===== src/rtl/uart_pkg.sv =====
// Shared types and constants for the board UART receive path.
package uart_pkg;

  typedef enum logic [2:0] {IDLE, START, DATA, STOP, BREAK} uart_rx_state_t;

  localparam int BAUD_DIV_115200 = 434;

endpackage


===== src/rtl/sync_ff.sv =====
// Multi-flop synchronizer for asynchronous single-bit inputs (UART_RXD, SW, KEY).
module sync_ff #(
  parameter int   STAGES    = 2,
  parameter logic RESET_VAL = 1'b1
) (
  input  logic clk,
  input  logic reset,
  input  logic d,
  output logic q
);

  logic [STAGES-1:0] ff;

  always_ff @(posedge clk) begin
    if (reset) ff <= {STAGES{RESET_VAL}};
    else       ff <= {ff[STAGES-2:0], d};
  end

  assign q = ff[STAGES-1];

endmodule


===== src/rtl/uart_rx_8n1.sv =====
// 8N1 UART receiver: mid-bit sampling, one-deep output register, framing/overrun pulses.
module uart_rx_8n1
  import uart_pkg::*;
#(
  parameter int CLKS_PER_BIT = BAUD_DIV_115200,
  parameter int SYNC_STAGES  = 2
) (
  input  logic       CLOCK_50,
  input  logic       reset,
  input  logic       UART_RXD,
  output logic [7:0] rx_data,
  output logic       rx_valid,
  input  logic       rx_ack,
  output logic       frame_err,
  output logic       overrun,
  output logic       busy
);

  localparam int CW = $clog2(CLKS_PER_BIT);
  localparam logic [CW-1:0] LAST = CW'(CLKS_PER_BIT - 1);
  localparam logic [CW-1:0] HALF = CW'((CLKS_PER_BIT - 1) / 2);

  uart_rx_state_t state, state_next;
  logic [CW-1:0]  cnt;
  logic [2:0]     bit_idx;
  logic [7:0]     shreg;
  logic           rxs, rxs_d;
  logic           cnt_clr, shift_en, deliver, ferr;

  sync_ff #(.STAGES(SYNC_STAGES), .RESET_VAL(1'b1)) u_sync (
    .clk   (CLOCK_50),
    .reset (reset),
    .d     (UART_RXD),
    .q     (rxs)
  );

  // START ends at the half point, so every later sample lands mid-bit
  always_comb begin
    state_next = state;
    cnt_clr    = 1'b0;
    shift_en   = 1'b0;
    deliver    = 1'b0;
    ferr       = 1'b0;
    unique case (state)
      IDLE: begin
        cnt_clr = 1'b1;
        if (rxs_d && !rxs) state_next = START;
      end
      START: begin
        if (cnt == HALF) begin
          cnt_clr    = 1'b1;
          state_next = rxs ? IDLE : DATA;
        end
      end
      DATA: begin
        if (cnt == LAST) begin
          cnt_clr  = 1'b1;
          shift_en = 1'b1;
          if (bit_idx == 3'd7) state_next = STOP;
        end
      end
      STOP: begin
        if (cnt == LAST) begin
          cnt_clr = 1'b1;
          if (rxs) begin
            deliver    = 1'b1;
            state_next = IDLE;
          end else begin
            ferr       = 1'b1;
            state_next = BREAK;
          end
        end
      end
      BREAK: begin
        cnt_clr = 1'b1;
        if (rxs) state_next = IDLE;
      end
      default: state_next = IDLE;
    endcase
  end

  always_ff @(posedge CLOCK_50) begin
    if (reset) begin
      state     <= IDLE;
      rxs_d     <= 1'b1;
      cnt       <= '0;
      bit_idx   <= 3'd0;
      shreg     <= 8'h00;
      rx_data   <= 8'h00;
      rx_valid  <= 1'b0;
      frame_err <= 1'b0;
      overrun   <= 1'b0;
    end else begin
      state     <= state_next;
      rxs_d     <= rxs;
      cnt       <= cnt_clr ? '0 : cnt + 1'b1;
      frame_err <= ferr;
      overrun   <= deliver && rx_valid && !rx_ack;
      if (state != DATA)  bit_idx <= 3'd0;
      else if (shift_en)  bit_idx <= bit_idx + 3'd1;
      if (shift_en) shreg[bit_idx] <= rxs;
      // An unacknowledged byte wins over a newly completed one
      if (deliver) begin
        if (!rx_valid || rx_ack) begin
          rx_data  <= shreg;
          rx_valid <= 1'b1;
        end
      end else if (rx_valid && rx_ack) begin
        rx_valid <= 1'b0;
      end
    end
  end

  assign busy = (state != IDLE);

endmodule

===== config.mk =====
export PLATFORM = ihp-sg13g2
export DESIGN_NAME = uart_rx_8n1
export DESIGN_NICKNAME = d
export VERILOG_FILES = /design/src/rtl/uart_pkg.sv /design/src/rtl/sync_ff.sv /design/src/rtl/uart_rx_8n1.sv
export SDC_FILE = /design/constraint.sdc
export NUM_CORES = 1
export LEC_CHECK = 0
export BUFFER_PORTS_ARGS = -buffer_cell sg13g2_buf_2
export CAP_MARGIN = 40
export CORE_MARGIN = 20
export CORE_UTILIZATION = 30
export CTS_CLUSTER_DIAMETER = 60
export DETAILED_ROUTE_END_ITERATION = 10
export GPL_TIMING_DRIVEN = 1
export PLACE_DENSITY = 0.53
export RECOVER_POWER = 50
export SYNTH_ARGS = -nofsm -noshare
export SYNTH_HDL_FRONTEND = slang
export SYNTH_SLANG_ARGS = --single-unit

===== constraint.sdc =====
create_clock -name CLOCK_50 -period 2.06 [get_ports CLOCK_50]
set_input_delay 0.206 -clock CLOCK_50 [delete_from_list [all_inputs] [get_ports CLOCK_50]]
set_output_delay 0.206 -clock CLOCK_50 [all_outputs]
set_load 0.05 [all_outputs]

==> metrics.md, run 1 <==
| Metric | Value |
|---|---|
| Status | finished, final reports clean |
| Final Hold Fails | 0 |
| Unique cell type count in the Yosys netlist | 31 |
| Metal2 Routed Length | 2650 um |
| Leakage | 0.440 uW |
| Num rows | 27 |
| DRC Markers | 0 |
| RePlAce Congestion | 0.463 |
| Post-DP Area | 3720 um^2 |
| Metal4 WL | 50 um |
| Clock Latency Late Sink | 220 ps |
| # IOs | 16 |
| N_taps | 0 |
| RSZ-0062 raised after global routing | false |
| Syn_area_per_cell | 17.9 um^2 |
| CTS tree | done |
| Cells after Synth | 188 |
| CP max stage delay | 280 ps |
| WS Path Type | reg2reg |
| Total Neg Setup Slack | 0 ps |
| Max Cap Viol | 0 |
| Max_slew headroom | 0.838 |
| Final HPWL DP | 3610 um |
| Final setup viols | 0 |
| Die area | 21300 um^2 |
| Peak supply drop | 2210 uV |
| H-tree depth | 3 |
| Initial antenna violation count | 0 |
| Port Buffers | 15 |
| Area of the multi-input gates | 1420 um^2 |
| Synth Register Bits | 37 |
| WL final | 4770 um |
| Clk buf depth | 2 |
| Root Driver | buf_4 |
| Crit path setup slack, layout | 704 ps |
| Clk slew on worst S/H paths | 40 ps |
| Post-route cell area | 3840 um^2 |
| Clock sink count | 37 |
| Slew @ Worst Pin | 406 ps |
| Layout Nets | 252 |
| Post-CTS Resized | 0 |
| Antenna-violating nets left | 0 |
| Minimum clock period | 1360 ps |
| # diodes | 0 |
| Register area share after synthesis | 0.538 |
| # hold bufs at CTS | 0 |
| Crit end category | register |
| Worst-path cell chain | nor2b_1 -> and4_1 -> nand4_1 -> buf_1 -> mux2_1 -> nor2b_1 |
| Die H | 146 um |
| Max Slew Vio Count | 0 |
| Detailed Route Iter0 Violations | 38 |
| Post-CTS Setup Repair Bufs | 0 |
| Fillers | 714 |
| Top cell by count, worst path | nor2b_1 |
| First-pass GRT wire length | 7850 um |
| Type of origin of the critical path | register |
| CP max stage cell | and4_1 |
| Core Area | 10800 um^2 |
| Grt ovf | 0 |
| Via total after detailed routing | 1275 |
| Max-fanout violation count | 0 |
| Worst Path Max Fanout | 8 |
| CP required | 2160 ps |
| Layout Skew | 2.93 ps |
| Vias in the first global route | 1365 |
| Wire length per cell | 19.2 um |
| Initial DRT Pass Iterations | 4 |
| Ys Warns | 1 |
| Top FF cell, synth | dfrbpq_1 |
| Post-place setup slack | 710 ps |
| Initial Utilization | 0.312 |
| Cell area after synthesis | 3370 um^2 |
| CP arrival | 1460 ps |
| Max Fclk | 738 MHz |
| Largest net degree at the start of global routing | 9 |
| Layout cell share with drive strength beyond 1 | 0.0522 |
| Die width | 146 um |
| FF+latch area | 1810 um^2 |
| Pwr/cell area | 359 nW/um^2 |
| Overall global routing resource usage | 0.0339 |
| Detail Route Metal3 WL | 2070 um |
| Vias/cell | 5.12 |
| CTS Buf Count | 9 |
| Layout area overhead | 14.0% |
| Crit share post-route | 0.658 |
| Min-delay worst type | in2reg |
final cells by class:
type                       count  area share
inverter                       3     0.00426
clock buffer                   9      0.0340
tie                           37      0.0700
timing repair buffer          24      0.0463
multi-input combinational    136       0.369
sequential                    37       0.472
clock inverter                 3     0.00426
cell families (layout without fill, tap and decap cells):
family	count (synthesis)	in the layout	synth area share
AO/OA/AOI/OAI	19	19	0.0549
XOR/XNOR	10	10	0.0431
buffers and inverters	14	39	0.0383
flip-flops	37	37	0.538
multiplexers	13	13	0.0700
other	1	37	0.00216
AND/OR/NAND/NOR	94	94	0.253
flip-flops by register name (all words and copies together) (netlist names):
| register | cells |
|---|---|
| u_sync.ff | 2 |
| rxs_d | 1 |
| shreg | 8 |
| rx_valid | 1 |
| frame_err | 1 |
| cnt | 9 |
| rx_data | 8 |
| bit_idx | 3 |
| state | 3 |
| overrun | 1 |
synth_stat cells (4+ instances only):
cell	number	share of area
nand4_1	5	0.016
nand3_1	11	0.030
o21ai_1	6	0.016
mux2_1	13	0.070
dfrbpq_1	37	0.54
xnor2_1	6	0.026
buf_1	7	0.015
xor2_1	4	0.017
a21oi_1	9	0.024
or2_1	4	0.011
nor2b_1	15	0.040
and4_1	4	0.017
nand2_1	12	0.026
nand2b_1	6	0.016
nor2_1	21	0.045
and2_1	4	0.011
through the flow:
stage	power [uW]	util	hold WS (ps)	std cells
2_1_floorplan	1050	-	266	224
3_3_place_gp	1070	0.345	269	237
3_5_place_dp	1070	0.345	273	237
4_1_cts	1400	0.359	128	249
5_1_grt	1430	0.356	121	249
6_report	1380	0.356	150	249
worst paths after layout:
kind                           start                      end  slack [ps]  depth (start not counted)
min reg2reg  u_sync.ff[0]$_SDFF_PP1_  u_sync.ff[1]$_SDFF_PP1_         290                          1
min                         UART_RXD  u_sync.ff[0]$_SDFF_PP1_         150                          2
max reg2reg        cnt[5]$_SDFF_PP0_  rx_data[3]$_SDFFE_PP0P_         700                          6
max                cnt[5]$_SDFF_PP0_  rx_data[3]$_SDFFE_PP0P_         700                          6
routing by layer:
| layer | vias to the layer above | track usage | part of all wire |
|---|---|---|---|
| Metal1 | 751 | - | - |
| Metal2 | 516 | 0.0824 | 0.56 |
| Metal3 | 8 | 0.0561 | 0.43 |
| Metal4 | 0 | 0 | 0.010 |
| Metal5 | - | 0 | 0 |
layout by cell type (no fill, tap or decap):
cell type / netlist / routed
a21o_1: 1 / 1
a21oi_1: 9 / 9
a221oi_1: 1 / 1
a22oi_1: 2 / 2
and2_1: 4 / 4
and3_1: 2 / 2
and4_1: 4 / 4
buf_1: 7 / 22
buf_2: 1 / 2
buf_4: 2 / 9
dfrbpq_1: 37 / 37
inv_1: 3 / 6
mux2_1: 13 / 13
nand2_1: 12 / 12
nand2b_1: 6 / 6
nand3_1: 11 / 11
nand3b_1: 2 / 2
nand4_1: 5 / 5
nor2_1: 21 / 21
nor2_2: 1 / 1
nor2b_1: 15 / 16
nor2b_2: 2 / 1
nor3_1: 3 / 3
nor4_1: 1 / 1
o21ai_1: 6 / 6
or2_1: 4 / 4
or3_1: 1 / 1
tiehi: 1 / 37
xnor2_1: 6 / 6
xor2_1: 4 / 4
report_power, final:
part	internal, uW	total [uW]	switching, uW
Sequential	977	985	7.70
Combinational	21.9	69.2	47.3
Clock	164	323	159
worst max-delay path, delay by kind of cell, from the launching register on:
family,cells,cell delay [ps]
AND/OR/NAND/NOR,4,620
multiplexers,1,180
buffers and inverters,1,220
flip-flops,1,220
No activity file was read; power rests on OpenSTA's default activity.
==> run 2, diff against run 1 <==
--- a/config.mk
+++ b/config.mk
@@ -12,7 +12,7 @@
 export CTS_CLUSTER_DIAMETER = 60
 export DETAILED_ROUTE_END_ITERATION = 10
 export GPL_TIMING_DRIVEN = 1
-export PLACE_DENSITY = 0.53
+export PLACE_DENSITY = 0.55
 export RECOVER_POWER = 50
 export SYNTH_ARGS = -nofsm -noshare
 export SYNTH_HDL_FRONTEND = slang
==> constraint.sdc (replaced) <==
create_clock -name CLOCK_50 -period 1.2 [get_ports CLOCK_50]
set_input_delay 0.12 -clock CLOCK_50 [delete_from_list [all_inputs] [get_ports CLOCK_50]]
set_output_delay 0.12 -clock CLOCK_50 [all_outputs]
set_load 0.05 [all_outputs]
==> run 2 against run 1 <==
Against the previous run:
- clock power up 74%
- cell area increased by 4.3%
- clock skew is 1.6 ps higher
- power rose by 73%
- wire length is 5.6% higher
- sequential power is 72% higher
- die area unchanged
==> metrics.md, run 2 (same netlist as run 1, synthesis figures left out) <==
| Metric | Value |
|---|---|
| Area of the multi-input gates | 1440 um^2 |
| Leading registers by flop count | cnt (9), rx_data (8), shreg (8) |
| Peak supply drop | 3390 uV |
| # hold bufs at CTS | 0 |
| Final setup viols | 0 |
| Largest net degree at the start of global routing | 9 |
| Crit path setup slack, layout | 33.6 ps |
| Clk slew on worst S/H paths | 40 ps |
| Max Slew Vio Count | 0 |
| Post-route cell area | 4000 um^2 |
| Layout Skew | 4.48 ps |
| # diodes | 0 |
| Crit share post-route | 0.972 |
| Vias/cell | 5.07 |
| Num rows | 27 |
| Post-Place Cells | 251 |
| Hold Crit Endpoint | u_sync.ff[0]$_SDFF_PP1_ |
| CTS Buf Count | 9 |
| RePlAce Congestion | 0.467 |
| Layout cell share with drive strength beyond 1 | 0.0902 |
| Pwr/cell area | 596 nW/um^2 |
| WL final | 5040 um |
| Clk buf depth | 2 |
| Top reg by flops | cnt |
| Status | finished, final reports clean |
| Worst Hold Depth | 2 |
| Crit end category | register |
| Core Area | 10800 um^2 |
| Max Cap Viol | 0 |
| Min-delay worst type | in2reg |
| Leakage | 0.432 uW |
| Via total after detailed routing | 1349 |
| Initial DRT Pass Iterations | 6 |
| WS Path Type | reg2reg |
| RR Endpoint | rx_data[1]$_SDFFE_PP0P_ |
| Clock Latency Late Sink | 230 ps |
| CP required | 1300 ps |
| Root Driver | buf_4 |
| Post-place setup slack | -24.1 ps |
| Die area | 21300 um^2 |
| Antenna-violating nets left | 0 |
| CTS tree | done |
| Max-fanout violation count | 0 |
| Cells on worst reg2reg path | 6 |
| Port Buffers | 15 |
| Layout area overhead | 18.8% |
| Post-DP Area | 3830 um^2 |
| Max_slew headroom | 0.911 |
| Initial antenna violation count | 0 |
| Max Fclk | 857 MHz |
| CP arrival | 1270 ps |
| Detailed Route Iter0 Violations | 63 |
| Die H | 146 um |
| Commonest cells after routing, fill and taps aside | dfrbpq_1 (37), tiehi (37), buf_1 (35), nor2_1 (20), mux2_1 (13) |
| CP max stage cell | and4_2 |
| # IOs | 16 |
| CP max stage delay | 250 ps |
| FF+latch area | 1810 um^2 |
| Fillers | 700 |
| N_taps | 0 |
| Top cell by count, worst path | nor2b_2 |
| Slew @ Worst Pin | 223 ps |
| Grt ovf | 0 |
| Worst-path cell chain | nor2b_2 -> and4_2 -> nand4_1 -> buf_4 -> mux2_1 -> nor2b_2 |
| Initial Utilization | 0.312 |
| Max reg flops | 9 |
| Post-route insts no fill | 266 |
| DRC Markers | 0 |
| Die width | 146 um |
| Layout Nets | 269 |
| Wire length per cell | 18.9 um |
| Overall global routing resource usage | 0.0357 |
| Final HPWL DP | 3830 um |
| Final Hold Fails | 0 |
| Reg2reg start | cnt[5]$_SDFF_PP0_ |
| H-tree depth | 3 |
| Fin Hold WS | 57.7 ps |
| RSZ-0062 raised after global routing | true |
| Clock sink count | 37 |
| Type of origin of the critical path | register |
| Vias in the first global route | 1399 |
| Worst hold start | UART_RXD |
| First-pass GRT wire length | 8260 um |
| Worst Path Max Fanout | 8 |
| Post-Route Utilization | 0.371 |
| Minimum clock period | 1170 ps |
| Flop2flop setup slack | 30 ps |
[run 2: timing repair]
item                                    in CTS  in global routing
setup buffers                                0                  3
endpoints found under the setup margin      10                 16
resized for setup                            2                  5
pin swaps                                    0                  3
[run 2: power breakdown]
group	internal, uW	switching [uW]
Combinational	47.0	85.4
Clock	282	280
Sequential	1680	11.6
Total	2010	378
[run 2: worst max path at each step]
stage / from / end / slack, ps / cells past startpoint
final: cnt[5]$_SDFF_PP0_ / rx_data[1]$_SDFFE_PP0P_ / 30 / 6
after global routing: cnt[8]$_SDFF_PP0_ / rx_data[5]$_SDFFE_PP0P_ / -30 / 6
after CTS: cnt[8]$_SDFF_PP0_ / shreg[7]$_SDFFE_PP0P_ / 10 / 5
after detailed placement: cnt[8]$_SDFF_PP0_ / rx_data[7]$_SDFFE_PP0P_ / -20 / 6
after global placement: state[1]$_SDFFE_PP0P_ / rx_data[0]$_SDFFE_PP0P_ / -2 / 6
after floorplan: cnt[5]$_SDFF_PP0_ / shreg[7]$_SDFFE_PP0P_ / 80 / 7
[run 2: cell type report]
type	instances	share of cell area
inverter	3	0.00408
clock buffer	9	0.0327
sequential	37	0.453
timing repair buffer	41	0.0798
multi-input combinational	136	0.359
tie	37	0.0671
clock inverter	3	0.00408
[run 2: routing by layer]
metal   vias up  wire length, um  GRT usage
Metal5        -                0          0
Metal4        0               49          0
Metal3        6             2180     0.0584
Metal2      556             2810     0.0879
Metal1      787                -          -
[run 2: through the flow]
step,total power [uW],TNS [ps]
2_1_floorplan,1800,0
3_3_place_gp,1840,-2.06
3_5_place_dp,1840,-144
4_1_cts,2410,0
5_1_grt,2480,-155
6_report,2380,0
[run 2: critical path: cells and delay by family, from the launching register on]
kind	cells	cell delay (ps)
flops	1	190
simple gates	4	580
mux	1	140
buf+inv	1	140
==> run 3, diff against run 2 <==
--- a/config.mk
+++ b/config.mk
@@ -14,6 +14,7 @@
 export GPL_TIMING_DRIVEN = 1
 export PLACE_DENSITY = 0.55
 export RECOVER_POWER = 50
+export SETUP_SLACK_MARGIN = 0.2
 export SYNTH_ARGS = -nofsm -noshare
 export SYNTH_HDL_FRONTEND = slang
 export SYNTH_SLANG_ARGS = --single-unit
==> run 3 against run 2 <==
Against the previous run:
- count of clock-buffer cells in the layout unchanged
- via count up 1.8%
- final cell count up 3.0%
- worst setup slack better by 38 ps
- die area unchanged
- register-to-register slack better by 40 ps
- power up 1.3%
- clock skew up 3.1 ps
- worst hold slack worse by 0.94 ps
- combinational power up 14%
- sequential power about the same
- highest routed layer is now Metal5
- core utilization up 0.81 points
==> metrics.md, run 3 (same netlist as run 1, synthesis figures left out) <==
| Metric | Value |
|---|---|
| First-pass GRT wire length | 8460 um |
| Max Slew Vio Count | 0 |
| DRC Markers | 0 |
| CTS Buf Count | 9 |
| Type of origin of the critical path | register |
| Post-route cell area | 4090 um^2 |
| H-tree depth | 3 |
| WL final | 5150 um |
| Fin Hold WS | 56.7 ps |
| Vias in the first global route | 1463 |
| Peak supply drop | 4100 uV |
| Port Buffers | 15 |
| Top cell by count, worst path | nor2b_2 |
| Max reg flops | 9 |
| Max Fclk | 886 MHz |
| Clk buf depth | 2 |
| CP max stage delay | 220 ps |
| Cells on worst reg2reg path | 6 |
| N_taps | 0 |
| Grt ovf | 0 |
| # IOs | 16 |
| Layout cell share with drive strength beyond 1 | 0.120 |
| Max-fanout violation count | 0 |
| Largest net degree at the start of global routing | 9 |
| Reg2reg start | cnt[5]$_SDFF_PP0_ |
| Reg power frac | 0.699 |
| Clock group share of total power | 0.238 |
| Pwr/cell area | 591 nW/um^2 |
| Commonest cells after routing, fill and taps aside | buf_1 (38), tiehi (37), dfrbpq_1 (35), nor2_1 (20) |
| Commonest non-fill, non-tap cell in the layout | buf_1 |
| Top reg by flops | cnt |
| Top Family by Delay on Critical Path | simple AND/OR/NAND/NOR gates |
| Antenna-violating nets left | 0 |
| WP buf/inv | 1 |
| Internal power | 2020 uW |
| RePlAce Congestion | 0.461 |
| Total Neg Setup Slack | 0 ps |
| Clock Latency Late Sink | 230 ps |
| CP max stage cell | and4_2 |
| Wire length per cell | 18.8 um |
| Initial Utilization | 0.312 |
| Slew @ Worst Pin | 226 ps |
| WP depth | 6 |
| Post-Route Utilization | 0.379 |
| Worst Path Max Fanout | 8 |
| CP arrival | 1230 ps |
| Clk slew on worst S/H paths | 40 ps |
| Final HPWL DP | 3760 um |
| Detailed Route Iter0 Violations | 47 |
| CP required | 1300 ps |
| Layout Nets | 277 |
| Max_slew headroom | 0.910 |
| Core Area | 10800 um^2 |
| Comb pwr share | 0.063 |
| Die width | 146 um |
| Num rows | 27 |
| Leakage | 0.432 uW |
| Initial DRT Pass Iterations | 4 |
| # diodes | 0 |
| Initial antenna violation count | 0 |
| Via total after detailed routing | 1373 |
| Final setup viols | 0 |
| WS Path Type | reg2reg |
| Minimum clock period | 1130 ps |
| Fillers | 691 |
| # hold bufs at CTS | 0 |
| Flop2flop setup slack | 70 ps |
| RSZ-0062 raised after global routing | true |
| Launch point of the worst path | cnt[5]$_SDFF_PP0_ |
| Post-DP Area | 3830 um^2 |
| Root Driver | buf_4 |
| Status | finished, final reports clean |
| Die area | 21300 um^2 |
| Max Cap Viol | 0 |
| Vias/cell | 5.01 |
| Layout Skew | 7.62 ps |
| Worst-path cell chain | nor2b_2 -> and4_2 -> nand4_1 -> buf_4 -> mux2_1 -> nor2b_2 |
| Clock sink count | 37 |
| Leading registers by flop count | cnt (9), rx_data (8), shreg (8) |
| Switch share | 0.165 |
| CTS tree | done |
| Worst Setup EP | rx_data[7]$_SDFFE_PP0P_ |
| Crit end category | register |
| Overall global routing resource usage | 0.0362 |
| RR Endpoint | rx_data[7]$_SDFFE_PP0P_ |
| Final Hold Fails | 0 |
| Min-delay worst type | in2reg |
| Net Switching | 398 uW |
| Layout area overhead | 21.4% |
| Crit share post-route | 0.940 |
| Die H | 146 um |
==> run 3: cell count changes in the layout (fill, tap and decap cells not counted), sizes merged <==
cell	change
buf	+8
==> run 3: how the worst min path moves through the flow <==
stage                       startpoint                       to  slack (ps)  cells past startpoint
4_1_cts                          reset    state[1]$_SDFFE_PP0P_          40                      2
3_5_place_dp   u_sync.ff[0]$_SDFF_PP1_  u_sync.ff[1]$_SDFF_PP1_         270                      1
6_report                      UART_RXD  u_sync.ff[0]$_SDFF_PP1_          60                      2
5_1_grt                       UART_RXD  u_sync.ff[0]$_SDFF_PP1_          30                      2
3_3_place_gp   u_sync.ff[0]$_SDFF_PP1_  u_sync.ff[1]$_SDFF_PP1_         270                      1
2_1_floorplan                 UART_RXD  u_sync.ff[0]$_SDFF_PP1_         230                      1
==> run 3: final cells by class <==
type / count / area, um^2 / share of cell area
Clock inverter: 3 / 16.3 / 0.00399
Clock buffer: 9 / 131 / 0.0320
Multi-Input combinational cell: 136 / 1450 / 0.356
Timing Repair Buffer: 49 / 386 / 0.0945
Inverter: 3 / 16.3 / 0.00399
Tie cell: 37 / 269 / 0.0657
Sequential cell: 37 / 1820 / 0.444
==> run 3: power groups by stage <==
stage          Clock (uW)  Combinational [uW]  Sequential [uW]
2_1_floorplan           0                92.7             1710
6_report              576                 151             1690
3_3_place_gp            0                 136             1710
3_5_place_dp            0                 136             1710
4_1_cts               602                 148             1690
5_1_grt               646                 169             1690
==> run 3: routing by layer <==
metal,share of wire,vias up,wire length (um),global-route usage
Metal1,-,803,-,-
Metal2,0.56,550,2880,0.0898
Metal3,0.42,18,2170,0.0586
Metal4,0.018,2,91,0
Metal5,0.0014,-,7,0
==> run 3: worst reg2reg max path, stage delays in order (launching register included) <==
cell and delay (ps):
dfrbpq_1 190, nor2b_2 120, and4_2 220, nand4_1 110, buf_4 140, mux2_1 140, nor2b_2 100
==> run 3: what timing repair did <==
item | 4_1_cts | 5_1_grt
pin swaps | 16 | 8
setup endpoints to repair | 33 | 34
setup buffers | 9 | 2
resized for setup | 10 | 12
==> run 3: metrics by stage <==
step,std cells,setup WS [ps],power [uW]
2_1_floorplan,224,114,1800
3_3_place_gp,251,27.4,1840
3_5_place_dp,251,-12.3,1840
4_1_cts,272,68.1,2440
5_1_grt,274,5.56,2500
6_report,274,71.9,2410
